`src/rtl/ones_frame_accumulator.sv`:
```
// Sums per-byte ones counts over a frame and presents the total, byte count and
// balanced flag on a valid/ready output, with upstream backpressure via cnt_ready.
module ones_frame_accumulator #(
    parameter int FRAME_LEN = 16,
    parameter int SUM_W     = 12
) (
    input  logic             clk,
    input  logic             reset,
    input  logic             cnt_valid,
    input  logic [3:0]       cnt_in,
    input  logic             frame_last,
    output logic             cnt_ready,
    output logic             sum_valid,
    input  logic             sum_ready,
    output logic [SUM_W-1:0] sum_total,
    output logic [7:0]       sum_bytes,
    output logic             balanced,
    output logic             err_range
);

    typedef enum logic {ACCUM, HOLD} state_t;

    localparam int CMP_W = (SUM_W > 10) ? SUM_W : 10;

    state_t           state_q, state_d;
    logic [SUM_W-1:0] acc_q, acc_d;
    logic [SUM_W-1:0] total_q, total_d;
    logic [7:0]       cnt_q, cnt_d;
    logic [7:0]       bytes_q, bytes_d;
    logic             valid_q, valid_d;
    logic             bal_q, bal_d;
    logic             err_q, err_d;

    logic [3:0]       cnt_sat;
    logic             accept;
    logic             close;
    logic [SUM_W-1:0] acc_next;
    logic [7:0]       cnt_next;
    logic [CMP_W-1:0] tot_ext;
    logic [CMP_W-1:0] quad_ext;

    always_comb begin
        cnt_sat   = (cnt_in > 4'd8) ? 4'd8 : cnt_in;
        cnt_ready = (state_q == ACCUM) || sum_ready;
        accept    = cnt_valid && cnt_ready;
        acc_next  = acc_q + SUM_W'(cnt_sat);
        cnt_next  = cnt_q + 8'd1;
        close     = accept && ((cnt_next == 8'(FRAME_LEN)) || frame_last);
        tot_ext   = CMP_W'(acc_next);
        quad_ext  = CMP_W'({cnt_next, 2'b00});

        state_d = state_q;
        acc_d   = acc_q;
        cnt_d   = cnt_q;
        total_d = total_q;
        bytes_d = bytes_q;
        valid_d = valid_q;
        bal_d   = bal_q;
        err_d   = err_q;

        if (state_q == HOLD && sum_ready) begin
            valid_d = 1'b0;
            state_d = ACCUM;
        end

        // acc/cnt are already zero while holding, so a beat accepted on the draining
        // cycle naturally becomes the first beat of the next frame.
        if (accept) begin
            acc_d = acc_next;
            cnt_d = cnt_next;
            if (cnt_in > 4'd8) begin
                err_d = 1'b1;
            end
        end

        if (close) begin
            total_d = acc_next;
            bytes_d = cnt_next;
            bal_d   = (tot_ext == quad_ext);
            valid_d = 1'b1;
            acc_d   = '0;
            cnt_d   = '0;
            state_d = HOLD;
        end
    end

    always_ff @(posedge clk) begin
        if (reset) begin
            state_q <= ACCUM;
            acc_q   <= '0;
            cnt_q   <= '0;
            total_q <= '0;
            bytes_q <= '0;
            valid_q <= 1'b0;
            bal_q   <= 1'b0;
            err_q   <= 1'b0;
        end else begin
            state_q <= state_d;
            acc_q   <= acc_d;
            cnt_q   <= cnt_d;
            total_q <= total_d;
            bytes_q <= bytes_d;
            valid_q <= valid_d;
            bal_q   <= bal_d;
            err_q   <= err_d;
        end
    end

    assign sum_valid = valid_q;
    assign sum_total = total_q;
    assign sum_bytes = bytes_q;
    assign balanced  = bal_q;
    assign err_range = err_q;

endmodule
```
`config.mk`:
```
export PLATFORM = asap7
export DESIGN_NAME = ones_frame_accumulator
export DESIGN_NICKNAME = d
export VERILOG_FILES = /design/src/rtl/ones_frame_accumulator.sv
export SDC_FILE = /design/constraint.sdc
export NUM_CORES = 1
export LEC_CHECK = 0
export BUFFER_PORTS_ARGS = -buffer_cell BUFx2_ASAP7_75t_R
export CELL_PAD_IN_SITES_DETAIL_PLACEMENT = 1
export CELL_PAD_IN_SITES_GLOBAL_PLACEMENT = 2
export CORE_MARGIN = 1.5
export CORE_UTILIZATION = 35
export CORNER = BC
export DETAILED_ROUTE_END_ITERATION = 10
export PLACE_DENSITY_LB_ADDON = 0.1
export SYNTH_ARGS = -nofsm -noshare
export SYNTH_HDL_FRONTEND = slang
export SYNTH_SLANG_ARGS = --single-unit
export TNS_END_PERCENT = 20
```
`constraint.sdc`:
```
# times in ps, capacitances in fF
create_clock -name clk -period 230 [get_ports clk]
set_clock_uncertainty 10 [all_clocks]
set_input_delay 34.5 -clock clk [delete_from_list [all_inputs] [get_ports clk]]
set_output_delay 34.5 -clock clk [all_outputs]
set_load 2 [all_outputs]
```
==> Yosys cells after proc, flatten, opt, wreduce, memory -nomap -nowiden <==
Cells that the tools add are included.
Widths: inputs -> output; s select.
{ "totals": {"regBits": 43, "output_inout_bits": 24} }
{ "classes": {"n_eq_ne": 2, "mux": 3, "order_cmp": 1, "n_bitwise": 1, "add_sub_neg": 2, "reduce_logical": 8} }
{ "ops": {"columns": ["op", "n"], "rows": [
  ["$add 12x4->12", 1],
  ["$eq 12x10->1", 1],
  ["$add 8x1->8 const B", 1],
  ["$eq 8x5->1 const B", 1],
  ["$gt 4x4->1 const B", 1],
  ["$mux 4", 1],
  ["$logic_and 1x1->1", 3],
  ["$logic_or 1x1->1", 2],
  ["$mux 1", 2],
  ["$reduce_and 2->1", 1],
  ["$reduce_bool 2->1", 1],
  ["$reduce_or 2->1", 1],
  ["$not 1->1", 1]
]} }

==> Logic depth before layout (Yosys ltp) <==
Gate-level depths: netlist of the first run.
{ "logic_depth": {"ltp_word": 5, "depth_mapped": 9, "ltp_nobuf": 8} }

==> Worst setup path before layout of the first run <==
Ideal clock, no wire load.
{ "synth_timing": {"path_kind": "register -> register", "startpoint": "reg acc_q[0]", "endpoint": "reg bal_q, in the netlist balanced", "path_stages_with_launch": 9, "t_required_ps": 204.8, "setup_ps": 15.2, "n_path_buf": 0, "setup_slack_ps": -21.2, "arrival_ps": 226.1, "path_cell_list": "DFFHQNx1 > INVx1 > OA211x2 > AO221x1 > AND2x2 > XNOR2x2 > AND5x1 > AND4x1 > AO31x2"} }
{ "synth_via": {"elab_chain_len": 2} }
{ "synth_lines": {"columns": ["item", "line_no", "text"], "rows": [
  ["start, declared", "26", "logic [SUM_W-1:0] acc_q, acc_d;"],
  ["start signal, assigned", "90", "acc_q <= '0;"],
  ["start signal, assigned", "99", "acc_q <= acc_d;"],
  ["$add 12x4->12", "46", "acc_next = acc_q + SUM_W'(cnt_sat);"],
  ["$eq 12x10->1", "79", "bal_d = (tot_ext == quad_ext);"],
  ["end signal, assigned", "104", "bal_q <= bal_d;"],
  ["end, declared", "31", "logic bal_q, bal_d;"]
]} }
Every way passes these cells.
A chain may end at the register's enable or synchronous reset.

==> Worst setup path after layout of the first run <==
Same ends and word-level chain as after synthesis.

==> results of run 1 <==
==> layout make-up <==
class	count	area [µm²]
Clock buffer	6	0.437
Timing Repair Buffer	82	6.82
Tap cell	72	2.10
Multi-Input combinational cell	175	20.0
Inverter	33	1.44
Sequential cell	43	12.5
Clock inverter	1	0.0729
Fill cell	659	53.7
==> final timing paths <==
path / start / end / slack [ps] / cells after the start
worst min register to register: err_range / err_range / 37 / 2
worst max-delay path: acc_q[0] / balanced / -10 / 9
worst min-delay path: sum_ready / sum_valid / 2 / 3
worst max register to register: acc_q[0] / balanced / -10 / 9
==> worst max-delay path, cell delays in order, from the launching register on <==
cell,delay (ps)
DFFHQNx1,44
INVx1,9
OA211x2,29
BUFx3,15
AOI211x1,14
OA31x2,24
AO211x2,18
AND5x1,29
AND4x1,23
AO31x2,16
==> power by group through the flow <==
stage	clock, µW	combinational (µW)	sequential, µW
global placement	0	164	323
detailed placement	0	165	323
floorplan	0	124	323
global route	144	179	313
CTS	135	168	312
finish	132	170	312
==> cell usage after synthesis <==
library cell  instances  area share, %
AOI211x1              1           0.50
XOR2x2               12            5.5
AO31x2                1           0.67
AND5x1                2           0.67
NOR2x1                4            1.0
AND4x1                1           0.29
AOI21x1               3            1.0
XNOR2x2              18            8.2
BUFx2                16            3.3
NOR3x1                1           0.46
AO221x1               1           0.42
OR3x1                15            3.7
AO211x2               1           0.67
OA31x2                1           0.62
OR4x2                 1           0.33
NAND2x1              23            5.7
AND3x1               12            3.0
AO21x1                1           0.25
OAI21x1               9            3.0
OR2x2                18            4.5
OA211x2              34             11
BUFx6f                2           0.83
AND2x2                7            1.7
DFFHQNx1             43             36
OA21x2                5            1.5
INVx1                33            4.1
OR4x1                 3           0.87
==> sequential cells by signal, indices dropped and copies added, names as in the netlist <==
signal	cells
acc_q	12
balanced	1
cnt_q	8
err_range	1
sum_bytes	8
sum_total	12
sum_valid	1
==> placed cells by master (no fill, tap or decap), types with 2 or more instances in the layout <==
cell,n
XNOR2x2,18
OA21x2,5
BUFx2,40
BUFx3,45
OA211x2,34
OR2x2,18
NAND2x1,22
BUFx6f,2
NOR2x1,3
OAI21x1,9
DFFHQNx1,43
AOI21x1,3
OR4x1,3
XOR2x2,12
OR3x1,14
AND2x2,6
AND3x1,12
AND5x1,2
AND2x4,2
INVx1,33
==> cells by family after synthesis <==
family / Yosys count / synth area share, %
AND/OR/NAND/NOR: 87 / 22.3
XOR/XNOR: 30 / 13.7
AO/OA/AOI/OAI: 57 / 19.9
flip-flops: 43 / 35.8
buffers and inverters: 51 / 8.28
==> routing by layer <==
metal  global-route usage, %  wire (µm)
M7                         0          0
M6                         0          0
M5                      1.54         20
M4                      1.72         32
M3                      10.7        339
M2                      12.3        330
==> through the flow <==
stage	setup WS (ps)	TNS [ps]	hold slack [ps]	power (µW)
after detailed placement	-13.8	-148	36.4	487
final	-10.2	-12.5	2.17	614
after CTS	-9.03	-20.0	1.29	615
after floorplan	-16.4	-24.8	19.2	447
after global placement	-11.9	-169	36.4	487
after global routing	-16.4	-48.4	0.0896	636
==> repair_timing <==
item,CTS,global route
pin swaps,6,4
endpoints found under the setup margin,24,24
setup buffers,1,5
resized for setup,3,4
hold buffers,1,1
endpoints found under the hold margin,2,1
cloned,0,1
==> impl_metrics.json, run 1 <==
{
  "num_antenna_cells": 0,
  "end_kind": "flip-flop",
  "drv_slew": 0,
  "synthToLayoutAreaGrowth_pct": 23.8,
  "route.detailed.drc": 0,
  "die_y_um": 13.0,
  "syn_nets": 277,
  "synth_cells": 268,
  "fin_cells": 412,
  "grt_pass1_vias": 2525,
  "via_per_inst": 5.99,
  "crit_path_start_kind": "flip-flop",
  "arrival_ps": 263,
  "failed_checks": "negative setup slack",
  "clkLatencyLatePin_ps": 42,
  "outcome": "complete, but fails checks",
  "period_needed_ps": 240,
  "drt-total-wl_um": 722,
  "intPower_uw": 436,
  "coreArea_um2": 97.1,
  "dp_hpwl_um": 550,
  "finish.utilization_pct": 44.7,
  "period_share_pct": 104,
  "p_per_area_nw_per_um2": 14200,
  "row_count": 36,
  "cts-root-buf": "BUFx2",
  "switchingPower_uw": 178,
  "tightest_slew_ps": 42.2,
  "drt-wirelength-per-cell_um": 1.75,
  "syn_avg_cell_area_um2": 0.131,
  "pwr-share-seq_pct": 50.8,
  "start_util_pct": 36.1,
  "clockBufferDepth": 2,
  "clock_power_share_pct": 21.5,
  "slew_headroom_pct": 86.8,
  "ir_drop_mv": 2.92,
  "rsz0062_at_grt": "yes",
  "pwr-share-comb_pct": 27.7,
  "io_buffers": 32,
  "finalHoldViolCount": 0,
  "grt_use_total_pct": 5.39,
  "gr-total-overflow": 0,
  "place_area_um2": 41.9,
  "fp.dieW_um": 13.0,
  "ios": 33,
  "clk_pin_slew_ps": 30,
  "hp-class": "primary input to flip-flop",
  "grt_max_degree": 21,
  "synth_warnings": 1,
  "crit_fanout": 3,
  "via_count": 2466,
  "cts_sinks": 43,
  "cts_tree": "done",
  "fin_nets": 349,
  "cp.required_ps": 252,
  "drt_iter0_markers": 44,
  "sw_frac_of_total_pct": 29.0,
  "placed_cells": 396,
  "detail-route-antenna-nets": 0,
  "stdcell_area_um2": 43.4,
  "die_area_um2": 169,
  "leakagePower_uw": 0.0309,
  "path_class": "flip-flop to flip-flop",
  "numCtsBuffers": 5,
  "syn_area_um2": 35.1,
  "globalplace.congestion": 0.528,
  "setup_ws_ps": -10.2,
  "setup_viol": 2,
  "synthDistinctLibCells": 27,
  "layout-drive-gt1-share_pct": 56.5,
  "yosysSeqAreaShare_pct": 35.8,
  "drv_cap": 0,
  "grt_pass1_wl_mm": 1.17,
  "fmax_mhz": 4160,
  "ys_seq_elements": 43,
  "drt_first_pass_iters": 2,
  "cts.htree.levels": 2
}
No activity file was read; power rests on OpenSTA's default activity.
==> run 2, diff against run 1 <==
--- a/config.mk
+++ b/config.mk
@@ -11,6 +11,7 @@
 export CORE_MARGIN = 1.5
 export CORE_UTILIZATION = 35
 export CORNER = BC
+export CTS_BUF_LIST = BUFx16f_ASAP7_75t_R
 export DETAILED_ROUTE_END_ITERATION = 10
 export PLACE_DENSITY_LB_ADDON = 0.1
 export SYNTH_ARGS = -nofsm -noshare
==> impl_metrics.json, run 2 (synthesis results as in run 1) <==
{
  "cp.required_ps": 242,
  "detail-route-antenna-nets": 0,
  "cts-root-buf": "BUFx16f",
  "via_per_inst": 6.06,
  "drt-total-wl_um": 729,
  "wl_m4_um": 31,
  "num_antenna_cells": 0,
  "slowest_delay_ps": 39,
  "outcome": "complete, but fails checks",
  "p_per_area_nw_per_um2": 18100,
  "end_kind": "flip-flop",
  "die_area_um2": 169,
  "fin_cells": 407,
  "io_buffers": 32,
  "cts_tree": "done",
  "ir_drop_mv": 5.62,
  "die_y_um": 13.0,
  "post-place-ws_ps": -13.8,
  "crit_path_start_kind": "flip-flop",
  "rsz0062_at_grt": "yes",
  "tightest_slew_ps": 41.9,
  "pwr-share-comb_pct": 21.0,
  "layout-drive-gt1-share_pct": 55.2,
  "cp_top_family": "compound AO/OA/AOI/OAI gates",
  "clk_pin_slew_ps": 9,
  "grt_pass1_vias": 2527,
  "period_needed_ps": 237,
  "drt_iter0_markers": 53,
  "failed_checks": "negative setup slack",
  "dr_wl_m3_um": 350,
  "stdcell_area_um2": 44.1,
  "fmax_mhz": 4230,
  "grt_max_degree": 21,
  "finalHoldViolCount": 0,
  "drt-wirelength-per-cell_um": 1.79,
  "crit_slowest_cell": "DFFHQNx1",
  "arrival_ps": 249,
  "postCtsHoldBufs": 0,
  "placed_cells": 396,
  "hp-class": "primary input to flip-flop",
  "leakagePower_uw": 0.0320,
  "grt_use_total_pct": 5.53,
  "drv_slew": 0,
  "wl_m2_um": 326,
  "route.detailed.drc": 0,
  "clock_power_share_pct": 39.5,
  "crit_fanout": 4,
  "clockBufferDepth": 2,
  "numCtsBuffers": 5,
  "grt_pass1_wl_mm": 1.20,
  "row_count": 36,
  "path_class": "flip-flop to flip-flop",
  "start_util_pct": 36.1,
  "place_area_um2": 41.9,
  "setup_viol": 1,
  "via_count": 2468,
  "switchingPower_uw": 199,
  "path_cells": "INVx1 > OA211x2 > AO221x2 > AND2x4 > XNOR2x2 > AND5x1 > AND4x1 > AO31x2",
  "cts.htree.levels": 2,
  "fp.dieW_um": 13.0,
  "ios": 33,
  "cts_sinks": 43,
  "fin_nets": 344,
  "sw_frac_of_total_pct": 24.9,
  "coreArea_um2": 97.1,
  "pwr-share-seq_pct": 39.5,
  "gr-total-overflow": 0,
  "drt_first_pass_iters": 2,
  "cp_num_buf_inv": 1,
  "setup_ws_ps": -6.57,
  "synthToLayoutAreaGrowth_pct": 26.0,
  "period_share_pct": 103,
  "slew_headroom_pct": 86.9,
  "globalplace.congestion": 0.528,
  "final_cell_mix": "DFFHQNx1, BUFx3, INVx1, OA211x2, BUFx2",
  "dp_hpwl_um": 550,
  "drv_cap": 0,
  "clkLatencyLatePin_ps": 32,
  "intPower_uw": 602
}
==> run 2: timing repair <==
action,CTS,global route
gates cloned,1,0
pin swaps,3,6
setup endpoints to repair,21,21
resized for setup,3,3
setup buffers,1,2
==> run 2: worst reg2reg max path: cells and delay by family (launching register included) <==
family	cells	stage delay, ps
DFF	1	39
buffers and inverters	1	9
xor gates and xnor gates	1	20
and+or+nand+nor	3	70
AOI/OAI and AO/OA	3	79
==> run 2: layer usage <==
metal  global-route usage (%)  part of all wire [%]
M2                       12.9                    45
M3                       10.8                    48
M4                       1.64                   4.3
M5                       1.62                   2.9
M6                          0                     0
M7                          0                     0
==> run 2: layout make-up <==
class / instances / area (µm²)
clock inverters: 2 / 0.117
fillers: 656 / 53.0
flip-flops and latches: 43 / 12.5
multi-input cells: 175 / 20.0
clock buffers: 5 / 1.60
inverters: 33 / 1.44
repair buffers: 77 / 6.39
well taps: 72 / 2.10
==> run 2: per-stage QoR <==
| stage | hold slack (ps) | utilization, % | power [µW] | TNS (ps) |
|---|---|---|---|---|
| floorplan | 19.2 | - | 447 | -24.8 |
| global placement | 36.4 | 43.1 | 487 | -169 |
| detailed placement | 36.4 | 43.1 | 487 | -148 |
| CTS | 2.38 | 45.2 | 804 | -6.18 |
| global route | 2.39 | 45.5 | 824 | -18.3 |
| finish | 2.37 | 45.5 | 801 | -6.57 |
==> run 2: final timing paths <==
kind | from | slack (ps) | end | cells past startpoint
setup / recovery | acc_q[0] | -7 | balanced | 8
setup reg to reg | acc_q[0] | -7 | balanced | 8
hold reg to reg | err_range | 37 | err_range | 2
hold / removal | reset | 2 | sum_valid | 2
==> run 2: power groups by stage <==
stage / Clock (µW) / Combinational [µW] / Sequential, µW
global placement: 0 / 164 / 323
global route: 331 / 177 / 316
CTS: 319 / 169 / 316
floorplan: 0 / 124 / 323
finish: 317 / 168 / 316
detailed placement: 0 / 165 / 323
==> run 3, diff against run 2 <==
--- a/config.mk
+++ b/config.mk
@@ -8,12 +8,12 @@
 export BUFFER_PORTS_ARGS = -buffer_cell BUFx2_ASAP7_75t_R
 export CELL_PAD_IN_SITES_DETAIL_PLACEMENT = 1
 export CELL_PAD_IN_SITES_GLOBAL_PLACEMENT = 2
-export CORE_MARGIN = 1.5
 export CORE_UTILIZATION = 35
 export CORNER = BC
 export CTS_BUF_LIST = BUFx16f_ASAP7_75t_R
 export DETAILED_ROUTE_END_ITERATION = 10
 export PLACE_DENSITY_LB_ADDON = 0.1
+export SKIP_CTS_REPAIR_TIMING = 1
 export SYNTH_ARGS = -nofsm -noshare
 export SYNTH_HDL_FRONTEND = slang
 export SYNTH_SLANG_ARGS = --single-unit
==> impl_metrics.json, run 3 (synthesis results as in run 1) <==
{
  "ios": 33,
  "period_needed_ps": 238,
  "period_share_pct": 103,
  "final_cell_mix": "DFFHQNx1, OA211x2, BUFx3",
  "coreArea_um2": 96.6,
  "dp_hpwl_um": 533,
  "setup_ws_ps": -7.62,
  "grt_pass1_vias": 2512,
  "grt_max_degree": 27,
  "timing.reg2reg.worst_path_depth": 8,
  "slew_headroom_pct": 78.4,
  "switchingPower_uw": 197,
  "r2r_end": "balanced",
  "die_area_um2": 144,
  "drt-total-wl_um": 692,
  "route.detailed.drc": 0,
  "globalplace.congestion": 0.514,
  "grt.busiest_layer": "M2",
  "start_util_pct": 36.3,
  "sw_frac_of_total_pct": 24.8,
  "drt_first_pass_iters": 3,
  "outcome": "complete, but fails checks",
  "p_per_area_nw_per_um2": 18300,
  "finalHoldViolCount": 0,
  "via_count": 2414,
  "layout-drive-gt1-share_pct": 54.3,
  "detail-route-antenna-nets": 0,
  "crit_path_start_kind": "flip-flop",
  "drt-wirelength-per-cell_um": 1.74,
  "via_per_inst": 6.07,
  "io_buffers": 32,
  "path_cells": "INVx1 > OA211x2 > AO221x2 > NAND2x2 > XNOR2x2 > AND5x1 > AND4x1 > AO31x2",
  "setup_viol": 1,
  "cp.required_ps": 242,
  "clkLatencyLatePin_ps": 32,
  "cts_sinks": 43,
  "slowest_delay_ps": 39,
  "numCtsBuffers": 5,
  "grtUsagem3_pct": 11.8,
  "gr-total-overflow": 0,
  "hp-class": "primary input to flip-flop",
  "end_kind": "flip-flop",
  "reg2reg_slack_ps": -8,
  "row_count": 36,
  "synthToLayoutAreaGrowth_pct": 23.7,
  "grt_pass1_wl_mm": 1.16,
  "grtUsagem2_pct": 14.1,
  "fin_nets": 335,
  "power.total_uw": 795,
  "leakagePower_uw": 0.0311,
  "crit_slowest_cell": "DFFHQNx1",
  "crit_fanout": 4,
  "place_area_um2": 41.2,
  "worstHoldEndpoint": "sum_valid",
  "clock_power_share_pct": 39.7,
  "min_path_cells": 2,
  "drv_slew": 0,
  "grt_use_total_pct": 6.08,
  "ir_drop_mv": 4.80,
  "num_antenna_cells": 0,
  "die_y_um": 12.0,
  "clk_pin_slew_ps": 10,
  "finish.utilization_pct": 44.9,
  "arrival_ps": 250,
  "final_common_cell": "DFFHQNx1",
  "rsz0062_at_grt": "yes",
  "stdcell_area_um2": 43.4,
  "grtUsagem4_pct": 1.74,
  "pwr-share-comb_pct": 20.5,
  "cts_tree": "done",
  "clockBufferDepth": 2,
  "cts-root-buf": "BUFx16f",
  "cp_top_family": "compound AO/OA/AOI/OAI gates",
  "nFillCells": 635,
  "failed_checks": "negative setup slack",
  "drv_cap": 0,
  "cts.htree.levels": 2,
  "intPower_uw": 598,
  "fp.dieW_um": 12.0,
  "fmax_mhz": 4210,
  "path_class": "flip-flop to flip-flop",
  "drt_iter0_markers": 49,
  "cp_num_buf_inv": 1,
  "min_from": "reset",
  "pwr-share-seq_pct": 39.7,
  "r2r-start": "acc_q[0]",
  "tightest_slew_ps": 69.0
}
==> run 3: cell count changes in the layout (fill, tap and decap cells not counted), sizes merged <==
cell,before,now
AND2,8,7
BUF,82,74
==> run 3: cell type report <==
cell class	count	area, µm²	share of cell area [%]
clock buffers	5	1.60	3.70
clock inverters	2	0.117	0.269
inverters	33	1.44	3.33
multi-input cells	174	19.8	45.7
well taps	72	2.10	4.84
repair buffers	69	5.74	13.2
flip-flops and latches	43	12.5	28.9
==> run 3: power groups by stage <==
stage                     sequential [µW]  clock, µW  combinational, µW
after detailed placement              323          0                161
after CTS                             316        321                162
final                                 316        316                163
after global routing                  316        327                171
after global placement                323          0                161
after floorplan                       323          0                124
==> run 3: metrics by stage <==
step | hold slack (ps) | setup WS [ps] | cells | setup TNS [ps]
5_1_grt | 3.77 | -13.0 | 398 | -13.0
4_1_cts | 2.55 | -10.7 | 395 | -98.3
6_report | 3.21 | -7.62 | 398 | -7.62
3_5_place_dp | 36.1 | -17.9 | 388 | -162
2_1_floorplan | 19.2 | -16.4 | 268 | -24.8
3_3_place_gp | 36.3 | -15.7 | 388 | -184
==> run 3: worst register-to-register path: cells and delay by family, from the launching register on <==
kind / cells / stage delay, ps
XOR/XNOR: 1 / 22
flip-flops: 1 / 39
AND/OR/NAND/NOR: 3 / 68
buffers and inverters: 1 / 9
AO/OA/AOI/OAI: 3 / 80
==> run 3: worst max path at each step <==
stage / end / slack, ps / startpoint / cells past startpoint
final: balanced / -8 / acc_q[0] / 8
after floorplan: balanced / -16 / acc_q[0] / 8
after detailed placement: balanced / -18 / cnt_in[0] / 8
after CTS: balanced / -11 / acc_q[0] / 8
after global routing: balanced / -13 / acc_q[0] / 8
after global placement: balanced / -16 / cnt_in[0] / 8
==> run 3: per-layer routing <==
metal	vias to the layer above	part of all wire, %	wire (µm)
M7	-	0	0
M6	0	0	0
M5	0	3.2	22
M4	24	3.9	27
M3	63	47	325
M2	1319	46	316
M1	1008	-	-
